===== config.mk =====
export PLATFORM = ihp-sg13g2
export DESIGN_NAME = dmem_arbiter
export DESIGN_NICKNAME = d
export VERILOG_FILES = /design/src/rtl/dmem_arb_pkg.sv /design/src/rtl/dmem_arb_pick.sv /design/src/rtl/dmem_arbiter.sv
export SDC_FILE = /design/constraint.sdc
export NUM_CORES = 1
export LEC_CHECK = 0
export BUFFER_PORTS_ARGS = -buffer_cell sg13g2_buf_2
export CAP_MARGIN = 20
export CORE_MARGIN = 22
export CORE_UTILIZATION = 45
export CTS_BUF_LIST = sg13g2_buf_4 sg13g2_buf_8 sg13g2_buf_16
export DETAILED_ROUTE_END_ITERATION = 7
export PLACE_DENSITY_LB_ADDON = 0.25
export SYNTH_ARGS = -nofsm -noshare
export SYNTH_HDL_FRONTEND = slang
export SYNTH_SLANG_ARGS = --single-unit

===== constraint.sdc =====
create_clock -name clk_50 -period 0.8 [get_ports clk_50]
set_input_delay 0.16 -clock clk_50 [delete_from_list [all_inputs] [get_ports clk_50]]
set_output_delay 0.16 -clock clk_50 [all_outputs]
set_load 0.02 [all_outputs]

===== src/rtl/dmem_arb_pkg.sv =====
// Shared types and constants for the two-port data-memory arbiter.
package dmem_arb_pkg;

    typedef enum logic [1:0] {
        ST_IDLE    = 2'd0,
        ST_ACCESS  = 2'd1,
        ST_RD_WAIT = 2'd2
    } arb_state_e;

    localparam int PORT0 = 0;
    localparam int PORT1 = 1;

    localparam int STARVE_MAX_DEF = 8;

endpackage


===== src/rtl/dmem_arb_pick.sv =====
// Winner selection for the two requesters: starvation override first,
// then the tie-break pointer when both ports request.
module dmem_arb_pick
    import dmem_arb_pkg::*;
(
    input  logic [1:0] req,
    input  logic       pointer,
    input  logic       starve,
    output logic [1:0] winner
);

    always_comb begin
        winner = 2'b00;
        if (starve && req[PORT1]) begin
            winner = 2'b10;
        end else if (req == 2'b11) begin
            winner = pointer ? 2'b10 : 2'b01;
        end else begin
            winner = req;
        end
    end

endmodule


===== src/rtl/dmem_arbiter.sv =====
// Two-port data-memory arbiter: pipeline MEM stage (port 0) and loader/DMA (port 1).
// Define DMEM_ARB_RR_EN for round-robin; otherwise port 0 has fixed priority with a p1 starvation guard.
module dmem_arbiter
    import dmem_arb_pkg::*;
#(
    parameter int ADDR_W     = 32,
    parameter int DATA_W     = 32,
    parameter int STARVE_MAX = STARVE_MAX_DEF
) (
    input  logic              clk_50,
    input  logic              rst,
    input  logic              p0_req,
    input  logic              p0_we,
    input  logic [ADDR_W-1:0] p0_addr,
    input  logic [DATA_W-1:0] p0_wdata,
    output logic              p0_gnt,
    output logic              p0_rvalid,
    output logic [DATA_W-1:0] p0_rdata,
    input  logic              p1_req,
    input  logic              p1_we,
    input  logic [ADDR_W-1:0] p1_addr,
    input  logic [DATA_W-1:0] p1_wdata,
    output logic              p1_gnt,
    output logic              p1_rvalid,
    output logic [DATA_W-1:0] p1_rdata,
    output logic              mem_read,
    output logic              mem_write,
    output logic [ADDR_W-1:0] mem_addr,
    output logic [DATA_W-1:0] mem_wd,
    input  logic [DATA_W-1:0] mem_rd,
    output logic              busy
);

    localparam logic [ADDR_W-1:0] ALIGN_MASK = ~ADDR_W'(3);

    arb_state_e        r_state;
    arb_state_e        w_state_nxt;
    logic              r_we;
    logic [ADDR_W-1:0] r_addr;
    logic [DATA_W-1:0] r_wdata;
    logic              r_sel;
    logic [DATA_W-1:0] r_rdata0;
    logic [DATA_W-1:0] r_rdata1;
    logic              r_rvalid0;
    logic              r_rvalid1;
    logic [1:0]        w_req;
    logic [1:0]        w_winner;
    logic [1:0]        w_gnt;
    logic              w_pointer;
    logic              w_starve;
    logic              w_capture;

    assign w_req = {p1_req, p0_req};

    dmem_arb_pick u_pick (
        .req     (w_req),
        .pointer (w_pointer),
        .starve  (w_starve),
        .winner  (w_winner)
    );

    // Grant is combinational from req; gating with rst keeps it low while reset is held.
    always_comb begin
        w_state_nxt = r_state;
        w_gnt       = 2'b00;
        w_capture   = 1'b0;
        mem_read    = 1'b0;
        mem_write   = 1'b0;
        case (r_state)
            ST_IDLE: begin
                if (rst && (w_winner != 2'b00)) begin
                    w_gnt       = w_winner;
                    w_state_nxt = ST_ACCESS;
                end
            end
            ST_ACCESS: begin
                mem_read    = ~r_we;
                mem_write   = r_we;
                w_state_nxt = r_we ? ST_IDLE : ST_RD_WAIT;
            end
            ST_RD_WAIT: begin
                w_capture   = 1'b1;
                w_state_nxt = ST_IDLE;
            end
            default: w_state_nxt = ST_IDLE;
        endcase
    end

    always_ff @(posedge clk_50 or negedge rst) begin
        if (!rst) begin
            r_state <= ST_IDLE;
        end else begin
            r_state <= w_state_nxt;
        end
    end

    always_ff @(posedge clk_50 or negedge rst) begin
        if (!rst) begin
            r_sel   <= 1'b0;
            r_we    <= 1'b0;
            r_addr  <= '0;
            r_wdata <= '0;
        end else if (w_gnt != 2'b00) begin
            r_sel   <= w_gnt[PORT1];
            r_we    <= w_gnt[PORT1] ? p1_we : p0_we;
            r_addr  <= (w_gnt[PORT1] ? p1_addr : p0_addr) & ALIGN_MASK;
            r_wdata <= w_gnt[PORT1] ? p1_wdata : p0_wdata;
        end
    end

    // mem_rd is only looked at in RD_WAIT, so undriven bus values never land in rdata.
    always_ff @(posedge clk_50 or negedge rst) begin
        if (!rst) begin
            r_rdata0  <= '0;
            r_rdata1  <= '0;
            r_rvalid0 <= 1'b0;
            r_rvalid1 <= 1'b0;
        end else begin
            r_rvalid0 <= w_capture && !r_sel;
            r_rvalid1 <= w_capture && r_sel;
            if (w_capture && !r_sel) begin
                r_rdata0 <= mem_rd;
            end
            if (w_capture && r_sel) begin
                r_rdata1 <= mem_rd;
            end
        end
    end

`ifdef DMEM_ARB_RR_EN
    logic r_pointer;

    // Pointer names the port that wins the next tie: the one not granted last.
    always_ff @(posedge clk_50 or negedge rst) begin
        if (!rst) begin
            r_pointer <= 1'b0;
        end else if (w_gnt != 2'b00) begin
            r_pointer <= ~w_gnt[PORT1];
        end
    end

    assign w_pointer = r_pointer;
    assign w_starve  = 1'b0;
`else
    localparam int CNT_W = $clog2(STARVE_MAX + 1);

    logic [CNT_W-1:0] r_starve_cnt;

    always_ff @(posedge clk_50 or negedge rst) begin
        if (!rst) begin
            r_starve_cnt <= '0;
        end else if (w_gnt[PORT1]) begin
            r_starve_cnt <= '0;
        end else if (w_gnt[PORT0] && p1_req) begin
            r_starve_cnt <= r_starve_cnt + CNT_W'(1);
        end
    end

    assign w_pointer = 1'b0;
    assign w_starve  = (r_starve_cnt == CNT_W'(STARVE_MAX));
`endif

    assign p0_gnt    = w_gnt[PORT0];
    assign p1_gnt    = w_gnt[PORT1];
    assign p0_rvalid = r_rvalid0;
    assign p1_rvalid = r_rvalid1;
    assign p0_rdata  = r_rdata0;
    assign p1_rdata  = r_rdata1;
    assign mem_addr  = r_addr;
    assign mem_wd    = r_wdata;
    assign busy      = (r_state != ST_IDLE);

endmodule


==> Word level (Yosys, flattened, before mapping) <==
Cells that the tools add are included.
{ "word_totals": {"reg_bits": 136, "elab_cells": 43, "input_bits": 166} }
{ "op_classes": {"mux": 15, "add_sub_neg": 1, "eq_ne": 5, "reduce_logical": 11, "bitwise_logic": 1} }
{ "ops": {"columns": ["cell", "count"], "rows": [
  ["two-way mux 32 bit", 2],
  ["two-way mux 2 bit", 6],
  ["two-way mux 4 bit", 2],
  ["nonzero test 2 bit", 4],
  ["logical AND 1 bit", 5],
  ["adder 4 x 1 -> 4 bit (second input constant)", 1],
  ["equality test 2 bit (second input constant)", 2],
  ["equality test 4 bit (second input constant)", 1],
  ["two-way mux 1 bit", 4],
  ["case mux 2 bit (2 select lines)", 1],
  ["equality test 2 x 1 -> 1 bit (second input constant)", 1],
  ["logical NOT 2 bit", 1],
  ["!= test 2 bit (second input constant)", 1],
  ["logical NOT 1 bit", 1],
  ["inverter 1 bit", 1]
]} }

==> Longest topological paths before layout <==
Gate-level depths: netlist of run 1.
{ "logic_depth": {"depth_word": 10, "ltp_mapped": 8} }

==> Cells and area by module <==
Synthesis of run 1 repeated with hierarchy kept, for this count alone.
{ "hier_totals": {"hier_cells": 480, "area_unflattened_um2": 10628.3} }
{ "by_module_without_submodules": {"columns": ["module", "cells_per_inst", "area_each_um2", "n_inst"], "rows": [
  ["dmem_arbiter", 475, 10588.4, 1],
  ["dmem_arb_pick", 5, 39.9, 1]
]} }

==> Worst setup path after synthesis of run 1 <==
OpenSTA, ideal clock, no wires.
{ "synth_path": {"path_type": "register -> register", "start": "reg r_starve_cnt[0]", "end": "reg r_starve_cnt[2]", "arrival_time_ps": 799, "path_slack_ps": -116, "n_path_buf": 3, "stages_incl_launch_ff": 8, "required_ps": 683, "cell_sequence": "dfrbpq_1 -> buf_8 -> nor2_2 -> a21o_2 -> buf_8 -> buf_8 -> nor4_2 -> a21o_1"} }
{ "synth_between": {"elab_chain_len": 9, "word_cells_on_any_way": 12, "cone_classes": "add/sub (1); eq/ne (1); mux (5); reduce/logical (5)"} }
{ "synth_lines": {"columns": ["item", "line", "rtl"], "rows": [
  ["from (decl)", "dmem_arbiter.sv:147", "logic [CNT_W-1:0] r_starve_cnt;"],
  ["from (signal assigned)", "dmem_arbiter.sv:155", "r_starve_cnt <= r_starve_cnt + CNT_W'(1);"],
  ["equality test 4 bit", "dmem_arbiter.sv:160", "assign w_starve = (r_starve_cnt == CNT_W'(STARVE_MAX));"],
  ["logical AND 1 bit", "dmem_arb_pick.sv:14", "if (starve && req[PORT1]) begin"],
  ["two-way mux 2 bit", "dmem_arb_pick.sv:14", null],
  ["nonzero test 2 bit", "dmem_arbiter.sv:71", "if (rst && (w_winner != 2'b00)) begin"],
  ["logical AND 1 bit", "dmem_arbiter.sv:71", null],
  ["two-way mux 2 bit", "dmem_arbiter.sv:71", null],
  ["two-way mux 2 bit", "dmem_arbiter.sv:69", "case (r_state)"],
  ["logical AND 1 bit", "dmem_arbiter.sv:154", "end else if (w_gnt[PORT0] && p1_req) begin"],
  ["nonzero test 2 bit (no source line)", null, null]
]} }
Several ways; a longest one is shown, not always the timed one. The select of a mux whose other input is x is not followed.
A chain may end at the register's enable or synchronous reset.

==> Final worst setup path of run 1 <==
{ "layout_path": {"start": "reg r_starve_cnt[3]", "end": "out p1_gnt"} }
{ "layout_between": {"elab_chain_len": 7} }
{ "layout_lines": {"columns": ["item", "line", "rtl"], "rows": [
  ["equality test 4 bit (*)", "dmem_arbiter.sv:160", null],
  ["logical AND 1 bit (*)", "dmem_arb_pick.sv:14", null],
  ["two-way mux 2 bit (*)", "dmem_arb_pick.sv:14", null],
  ["nonzero test 2 bit", "dmem_arbiter.sv:71", null],
  ["logical AND 1 bit", "dmem_arbiter.sv:71", null],
  ["two-way mux 2 bit (*)", "dmem_arbiter.sv:71", null],
  ["two-way mux 2 bit (*)", "dmem_arbiter.sv:69", null],
  ["to (decl)", "dmem_arbiter.sv:23", "output logic p1_gnt,"]
]} }
Every way passes the cells marked *; elsewhere a longest branch is shown, timed or not.

==> run_results.csv, run 1 <==
group,metric,value,unit
status,outcome,"finished, violations left",
status,violations,"max-fanout violations, negative setup slack",
detailed_routing,wl_metal4,3640,um
place,io_buffers,294,
global_routing,grt_overflow_total,0,
place,placed_area,0.0161,mm2
cts,cts_buffers,49,
timing,rsz0062_at_grt,"true",
floorplanning,dieArea,0.0435,mm2
floorplanning,dieHeight,208,um
min_path,whs_path_depth,2,
synth,synth_cell_types,28,
place,hpwl,26700,um
cells_and_area,finalInstanceArea,0.0236,mm2
synth,avgSynthCellArea,17.9,um2
synth,syn_area,0.0122,mm2
global_routing,first_global_vias,8293,
setup_path,required,640,ps
setup_path,end_kind,"output port",
min_path,hp-class,"in2reg",
global_routing,grt_max_degree,17,
detailed_routing,wl_metal3,21100,um
detailed_routing,dr_total_vias,8528,
floorplanning,num_rows,43,
timing,max_freq,788,MHz
detailed_routing,ant_nets,0,
timing,drv_fanout,1,
timing,fin_crit_sh,159,%
timing,setup_ws,-468,ps
setup_path,rrSetupSlack,-460,ps
detailed_routing,drc,0,
setup_path,reg2reg_to,"mem_wd[8]$_DFFE_PN0P_",
synth,seq_area_frac_synth,54.7,%
cts,clk_pin_slew_worst_paths,30,ps
place,gp_congestion,0.612,
timing,setup_viol,240,
floorplanning,core-area,0.0267,mm2
cts,cts_tree,"built",
cells_and_area,drive_gt1_share,48.2,%
run,drv_cap,0,
cts,htreeDepth,5,
synth,synth_ff_type,"dfrbpq_1",
setup_path,path_class,"reg2out",
synth,synthTopCellsByCount,"dfrbpq_1 (136), inv_1 (129), o21ai_1 (66)",
global_routing,grt_pass1_wl,66800,um
setup_path,rr_worst_depth,11,
detailed_routing,metal2Wirelength,25600,um
detailed_routing,drt-total-wl,50400,um
setup_path,rr_startpoint,"r_state[1]$_DFFE_PN0P_",
power,powerDensity,1600,mW/mm2
detailed_routing,dr.pass1.iters,5,
setup_path,worstPathMaxFanout,5,
global_routing,antenna_found_initial,0,
synth,synthTopCellsByArea,"dfrbpq_1 (55%), mux2_1 (9.5%), inv_1 (5.8%)",
power,leakage,554,nW
cts,clk_latency,390,ps
synth,yosysTopAreaCell,"dfrbpq_1",
synth,syn_inst,681,
detailed_routing,drt_iter0_markers,823,
synth,netlist.area_leader.share,54.7,%
floorplanning,nWellTaps,0,
timing,slew_headroom,88.2,%
timing,finClkSkew,28.6,ps
detailed_routing,wl_per_cell,36.7,um
power,ir_drop,19800,uV
synth,yosys_warnings,1,
floorplanning,num_io_pins,301,
timing,tightest_slew,296,ps
global_routing,grt_usage,14.0,%
cells_and_area,num_antenna_cells,0,
timing,layout_min_cycle_time,1270,ps
min_path,hold_start,"mem_rd[3]",
cts,cts-root-buf,"buf_8",
cts,cts_sinks,136,
cells_and_area,syn2layout_area_growth,93.6,%
floorplanning,start_util,45.6,%
setup_path,worstPathArrival,1110,ps
place,post-place-ws,-260,ps
synth,yosysMostFrequentCell,"dfrbpq_1",
detailed_routing,via_per_inst,6.21,
timing,hold_viol_final,0,
cells_and_area,post-route-util,88.3,%
timing,slew_violations,0,
cts,cts.path.max_buffers,3,
min_path,hold_path_end,"p0_rdata[3]$_DFFE_PN0P_",
cells_and_area,final_nets,1533,
synth,ys_seq_elements,136,
floorplanning,die_x,208,um
setup_path,cp-start-kind,"flip-flop",
worst max-delay path, cell delays in order (launching register included):
cell and delay, ps:
dfrbpq_1 180, nor2b_2 160, a21oi_2 90, buf_4 110, nor2_2 90, buf_8 100
flip-flops by register name (all words and copies together) (netlist names), 2 cells and up:
name	cells
mem_addr	30
p1_rdata	32
r_state	2
r_starve_cnt	4
mem_wd	32
p0_rdata	32
report_power, final:
part / switching, mW / internal [mW] / total (mW)
combinational: 5.88 / 8.46 / 14.3
clock: 2.79 / 5.96 / 8.75
sequential: 1.57 / 13.0 / 14.6
per-stage QoR:
stage / power (mW) / std cells / hold slack, ps / setup TNS, ps
6_report: 37.7 / 1373 / 21.5 / -43710
5_1_grt: 38.8 / 1373 / 22.5 / -62940
4_1_cts: 35.8 / 1321 / 2.40 / -38410
3_5_place_dp: 21.5 / 1074 / 289 / -42420
3_3_place_gp: 21.3 / 1074 / 286 / -41400
2_1_floorplan: 17.8 / 682 / 257 / -6470
area by class of cell:
type | count | area, um2
inverter | 130 | 715
fill | 635 | 3120
clock inverter | 8 | 43.5
clock buffer | 49 | 1500
sequential | 136 | 6900
tie | 2 | 14.5
multi-input combinational | 351 | 4390
timing repair buffer | 697 | 10000
worst max-delay path by stage:
stage | startpoint | endpoint | slack (ps)
floorplan | r_starve_cnt[0]$_DFFE_PN0P_ | mem_addr[10]$_DFFE_PN0P_ | -90
global placement | p1_req | mem_wd[7]$_DFFE_PN0P_ | -240
detailed placement | p0_req | mem_addr[11]$_DFFE_PN0P_ | -260
CTS | r_state[1]$_DFFE_PN0P_ | p1_gnt | -470
global route | r_state[1]$_DFFE_PN0P_ | busy | -580
finish | r_starve_cnt[3]$_DFFE_PN0P_ | p1_gnt | -470
logic make-up after synthesis:
| logic type | count (synthesis) | synth area share (%) |
|---|---|---|
| buf+inv | 193 | 13.0 |
| mux | 64 | 9.54 |
| compound gates | 199 | 16.0 |
| simple gates | 88 | 6.75 |
| flops | 136 | 54.7 |
| other cells | 1 | 0.0596 |
layout by cell type (no fill, tap or decap), drive strengths merged:
cell type    Yosys  layout
buf             63     653
inv            130     138
dfrbpq         136     136
dlygate4sd3      0      93
o21ai           66      66
a21oi           65      65
mux2            64      64
nor3            64      64
a22oi           63      63
a21o             5       5
nor2b            4       4
nor2             4       4
nand2            4       4
nand3            3       3
and2             3       3
nor4             2       2
tielo            1       2
or2              2       2
and4             1       1
nand3b           1       1
per-layer routing:
layer | global-route usage (%) | vias to the layer above | part of all wire (%)
Metal2 | 36.4 | 4162 | 51
Metal3 | 20.7 | 559 | 42
Metal1 | - | 3801 | -
Metal4 | 0.723 | 6 | 7.2
Metal5 | 0 | - | 0.060
what timing repair did:
| action | 4_1_cts | 5_1_grt |
|---|---|---|
| setup endpoints to repair | 267 | 268 |
| endpoints found under the hold margin | 120 | 0 |
| pin swaps | 55 | 17 |
| hold buffers | 93 | 0 |
| setup buffers | 104 | 53 |
| cloned | 0 | 0 |
| resized for setup | 383 | 26 |
Power figures use the tool's default switching activity.
==> run 2: changes to the inputs <==
- GPL_ROUTABILITY_DRIVEN: default -> 0
- TNS_END_PERCENT: default -> 5
==> run_results.csv, run 2 (synthesis results as in run 1) <==
group,metric,value,unit
status,outcome,"finished, violations left",
status,violations,"max-fanout violations, negative setup slack",
setup_path,worstPathMaxFanout,2,
global_routing,grt_overflow_total,0,
cts,clk_pin_slew_worst_paths,20,ps
place,hpwl,26400,um
timing,rsz0062_at_grt,"true",
floorplanning,num_rows,43,
min_path,hold_start,"p0_req",
power,leakage,647,nW
detailed_routing,drc,0,
cells_and_area,final_nets,1395,
place,placed_area,0.0158,mm2
place,post-place-ws,-293,ps
min_path,whs_path_depth,3,
detailed_routing,ant_nets,0,
timing,hold_viol_final,0,
timing,drv_fanout,1,
place,io_buffers,294,
detailed_routing,dr_total_vias,7045,
timing,layout_min_cycle_time,1260,ps
cts,cts.path.max_buffers,3,
global_routing,first_global_vias,7338,
cells_and_area,instances_no_fill,1235,
timing,setup_viol,238,
place,placed_cells,1063,
setup_path,rr_startpoint,"r_starve_cnt[3]$_DFFE_PN0P_",
timing,fin_crit_sh,158,%
floorplanning,nWellTaps,0,
timing,fin_tns_setup,-43030,ps
global_routing,grt_usage,11.2,%
cts,cts_buffers,49,
run,drv_cap,0,
cells_and_area,drive_gt1_share,41.9,%
floorplanning,core-area,0.0267,mm2
setup_path,end_kind,"output port",
detailed_routing,drt_iter0_markers,428,
timing,slew_headroom,89.5,%
power,total_power,33.1,mW
cells_and_area,syn2layout_area_growth,68.1,%
timing,max_freq,792,MHz
cts,cts_sinks,136,
global_routing,antenna_found_initial,0,
cells_and_area,num_antenna_cells,0,
cts,cts-root-buf,"buf_8",
global_routing,grt_max_degree,17,
timing,finClkSkew,12.5,ps
setup_path,rrSetupSlack,-410,ps
setup_path,required,640,ps
setup_path,cp-start-kind,"flip-flop",
timing,whs,11.0,ps
cts,clk_latency,370,ps
power,ir_drop,23400,uV
floorplanning,dieArea,0.0435,mm2
detailed_routing,dr.pass1.iters,5,
cts,htreeDepth,5,
detailed_routing,via_per_inst,5.70,
detailed_routing,drt-total-wl,38600,um
setup_path,worstPathArrival,1100,ps
setup_path,reg2reg_to,"r_sel$_DFFE_PN0P_",
power,powerDensity,1620,mW/mm2
setup_path,rr_worst_depth,12,
floorplanning,die_x,208,um
floorplanning,start_util,45.6,%
cells_and_area,final_cell_mix,"buf_2 (249), buf_8 (139), inv_1 (137)",
cells_and_area,post-route-util,76.7,%
cells_and_area,mostFrequentLayoutCell,"buf_2",
floorplanning,num_io_pins,301,
min_path,hold_path_end,"r_starve_cnt[1]$_DFFE_PN0P_",
timing,setup_ws,-463,ps
global_routing,grt_pass1_wl,54200,um
cells_and_area,finalInstanceArea,0.0205,mm2
min_path,hp-class,"in2reg",
floorplanning,dieHeight,208,um
setup_path,cp-startpoint,"r_starve_cnt[3]$_DFFE_PN0P_",
detailed_routing,wl_per_cell,31.2,um
cts,cts_tree,"built",
cells_and_area,fillerInstances,979,
timing,tightest_slew,263,ps
setup_path,path_class,"reg2out",
timing,slew_violations,0,
[run 2: metal layers]
metal / wire length [um] / GRT usage [%]
Metal2: 19900 / 27.1
Metal4: 1460 / 0.610
Metal3: 17200 / 18.2
Metal5: 12 / 0
[run 2: what timing repair did]
| item | 4_1_cts | 5_1_grt |
|---|---|---|
| endpoints found under the hold margin | 126 | 0 |
| pin swaps | 6 | 5 |
| resized for setup | 114 | 68 |
| endpoints found under the setup margin | 267 | 268 |
| cloned | 0 | 0 |
| setup buffers | 14 | 6 |
| hold buffers | 95 | 0 |
[run 2: report_power, final]
part / internal [mW] / total, mW / switching (mW)
clock: 5.95 / 8.47 / 2.52
combinational: 5.90 / 10.5 / 4.59
sequential: 12.8 / 14.2 / 1.32
total: 24.7 / 33.1 / 8.43
[run 2: cell type report]
| class | count | area (um2) | area share (%) |
|---|---|---|---|
| clock buffer | 49 | 1500 | 7.35 |
| clock inverter | 8 | 43.5 | 0.213 |
| inverter | 130 | 709 | 3.47 |
| multi-input combinational | 351 | 3950 | 19.3 |
| sequential | 136 | 6800 | 33.2 |
| tie | 2 | 14.5 | 0.0709 |
| timing repair buffer | 559 | 7440 | 36.4 |
[run 2: critical path: stages, from the launching register on]
cell	delay (ps)
dfrbpq_1	170
nor2b_2	130
buf_2	100
buf_1	70
nand3_1	70
and4_1	120
buf_8	80
[run 2: how the worst max path moves through the flow]
stage | end | slack [ps] | cells past startpoint
after detailed placement | p1_rdata[2]$_DFFE_PN0P_ | -290 | 4
after global placement | p1_rdata[2]$_DFFE_PN0P_ | -260 | 4
final | p0_gnt | -460 | 6
after floorplan | mem_addr[10]$_DFFE_PN0P_ | -90 | 8
after global routing | p1_gnt | -520 | 7
after CTS | p1_gnt | -440 | 6
==> run 3: changes to the inputs <==
==> constraint.sdc (replaced) <==
create_clock -name clk_50 -period 0.8 [get_ports clk_50]
set_input_delay 0.04 -clock clk_50 [delete_from_list [all_inputs] [get_ports clk_50]]
set_output_delay 0.04 -clock clk_50 [all_outputs]
set_load 0.02 [all_outputs]
==> run_results.csv, run 3 (synthesis results as in run 1) <==
group,metric,value,unit
status,outcome,"finished, violations left",
status,violations,"max-fanout violations, negative setup slack",
power,p_comb_share,29.3,%
global_routing,grt_max_degree,17,
setup_path,crit_slowest_cell,"dfrbpq_2",
setup_path,slowest_delay,190,ps
timing,drv_fanout,1,
place,io_buffers,294,
cts,cts.path.max_buffers,3,
place,hpwl,26300,um
detailed_routing,dr_total_vias,7653,
cts,clk_latency,370,ps
cts,cts-root-buf,"buf_8",
cells_and_area,num_antenna_cells,0,
power,clkPwrFrac,27.3,%
floorplanning,dieArea,0.0435,mm2
floorplanning,core-area,0.0267,mm2
global_routing,antenna_found_initial,0,
detailed_routing,drc,0,
cells_and_area,drive_gt1_share,37.1,%
setup_path,rr_startpoint,"r_state[0]$_DFFE_PN0P_",
timing,setup_ws,-333,ps
cts,cts_buffers,49,
setup_path,end_kind,"flip-flop",
setup_path,worstPathArrival,1370,ps
setup_path,rrSetupSlack,-330,ps
cts,cts_tree,"built",
run,drv_cap,0,
detailed_routing,via_per_inst,5.94,
detailed_routing,drt-total-wl,42600,um
cells_and_area,syn2layout_area_growth,68.2,%
timing,hold_viol_final,0,
global_routing,grt_pass1_wl,58900,um
timing,fin_crit_sh,142,%
setup_path,path_cells,"nor2_2 -> inv_2 -> buf_2 -> buf_2 -> nor3_1 -> a21oi_2 -> a22oi_1",
place,placed_cells,1060,
timing,finClkSkew,7.70,ps
setup_path,path_class,"reg2reg",
setup_path,rr_worst_depth,7,
cts,htreeDepth,5,
min_path,hp-class,"in2async",
cells_and_area,instances_no_fill,1289,
floorplanning,num_io_pins,301,
cts,cts_sinks,136,
floorplanning,dieHeight,208,um
floorplanning,start_util,45.6,%
detailed_routing,ant_nets,0,
floorplanning,num_rows,43,
global_routing,grt_usage,12.4,%
power,ir_drop,35300,uV
cts,clk_pin_slew_worst_paths,30,ps
global_routing,grt_overflow_total,0,
timing,layout_min_cycle_time,1130,ps
cells_and_area,post-route-util,76.7,%
cells_and_area,final_cell_mix,"buf_2 (319), dlygate4sd3_1 (159), inv_1 (137)",
detailed_routing,dr.pass1.iters,5,
detailed_routing,wl_per_cell,33.1,um
setup_path,required,1040,ps
setup_path,worstPathMaxFanout,8,
timing,slew_headroom,90.1,%
timing,tightest_slew,248,ps
cells_and_area,mostFrequentLayoutCell,"buf_2",
power,leakage,640,nW
setup_path,reg2reg_to,"mem_wd[4]$_DFFE_PN0P_",
setup_path,path_common_cell,"buf_2",
power,powerDensity,1520,mW/mm2
timing,max_freq,882,MHz
detailed_routing,drt_iter0_markers,538,
global_routing,first_global_vias,7675,
floorplanning,die_x,208,um
cells_and_area,final_nets,1449,
power,pwr-share-seq,43.3,%
timing,rsz0062_at_grt,"true",
floorplanning,nWellTaps,0,
timing,slew_violations,0,
power,swShare,26.5,%
timing,setup_viol,137,
setup_path,cp-start-kind,"flip-flop",
power,internal_power,22.9,mW
timing,fin_tns_setup,-24860,ps
power,p_sw,8.25,mW
## run 3: what timing repair did
action                                 CTS  global route
hold buffers                           159             0
setup buffers                           12             5
endpoints found under the hold margin  128             0
pin swaps                                7            18
setup endpoints to repair              138           140
gates resized for setup                 31            63
## run 3: cell type report
type,count,area [um2]
repair buffers,613,7460
flip-flops and latches,136,6660
fillers,943,6210
multi-input cells,351,4080
clock buffers,49,1500
inverters,130,709
clock inverters,8,43.5
tie cells,2,14.5
## run 3: critical path: cells and delay by family (launching register included)
kind	cells	cell delay, ps
simple gates	2	270
flops	1	190
buf+inv	3	340
compound gates	2	200
## run 3: routing by layer
metal | global-route usage, % | vias up | wire length, um
Metal1 | - | 3628 | -
Metal5 | 0 | - | 70
Metal2 | 30.1 | 3584 | 20900
Metal4 | 2.06 | 18 | 3510
Metal3 | 19.0 | 423 | 18200
## run 3: power by group through the flow
stage	Sequential [mW]	Clock [mW]	Combinational [mW]
after floorplan	14.7	0	2.94
after global placement	13.4	0	7.73
after detailed placement	13.4	0	7.79
after CTS	13.4	8.50	8.54
after global routing	13.7	8.94	9.70
final	13.5	8.52	9.14
## run 3: how the worst max path moves through the flow
stage / start / endpoint / slack, ps / cells after the start
floorplan: r_starve_cnt[0]$_DFFE_PN0P_ / mem_addr[10]$_DFFE_PN0P_ / -90 / 8
global placement: r_state[1]$_DFFE_PN0P_ / mem_addr[28]$_DFFE_PN0P_ / -240 / 7
detailed placement: r_state[1]$_DFFE_PN0P_ / mem_wd[17]$_DFFE_PN0P_ / -290 / 7
CTS: r_starve_cnt[3]$_DFFE_PN0P_ / p1_gnt / -330 / 6
global route: r_state[0]$_DFFE_PN0P_ / mem_wd[4]$_DFFE_PN0P_ / -380 / 7
finish: r_state[0]$_DFFE_PN0P_ / mem_wd[4]$_DFFE_PN0P_ / -330 / 7
## run 3: stage by stage
step | setup WS (ps) | hold slack [ps] | power, mW | instance area, um2
after detailed placement | -291 | 224 | 21.2 | 15600
after global routing | -384 | 73.4 | 32.3 | 20500
after floorplan | -90.4 | 137 | 17.6 | 12200
after CTS | -326 | 61.8 | 30.5 | 20100
final | -333 | 70.2 | 31.2 | 20500
after global placement | -238 | 220 | 21.1 | 15600
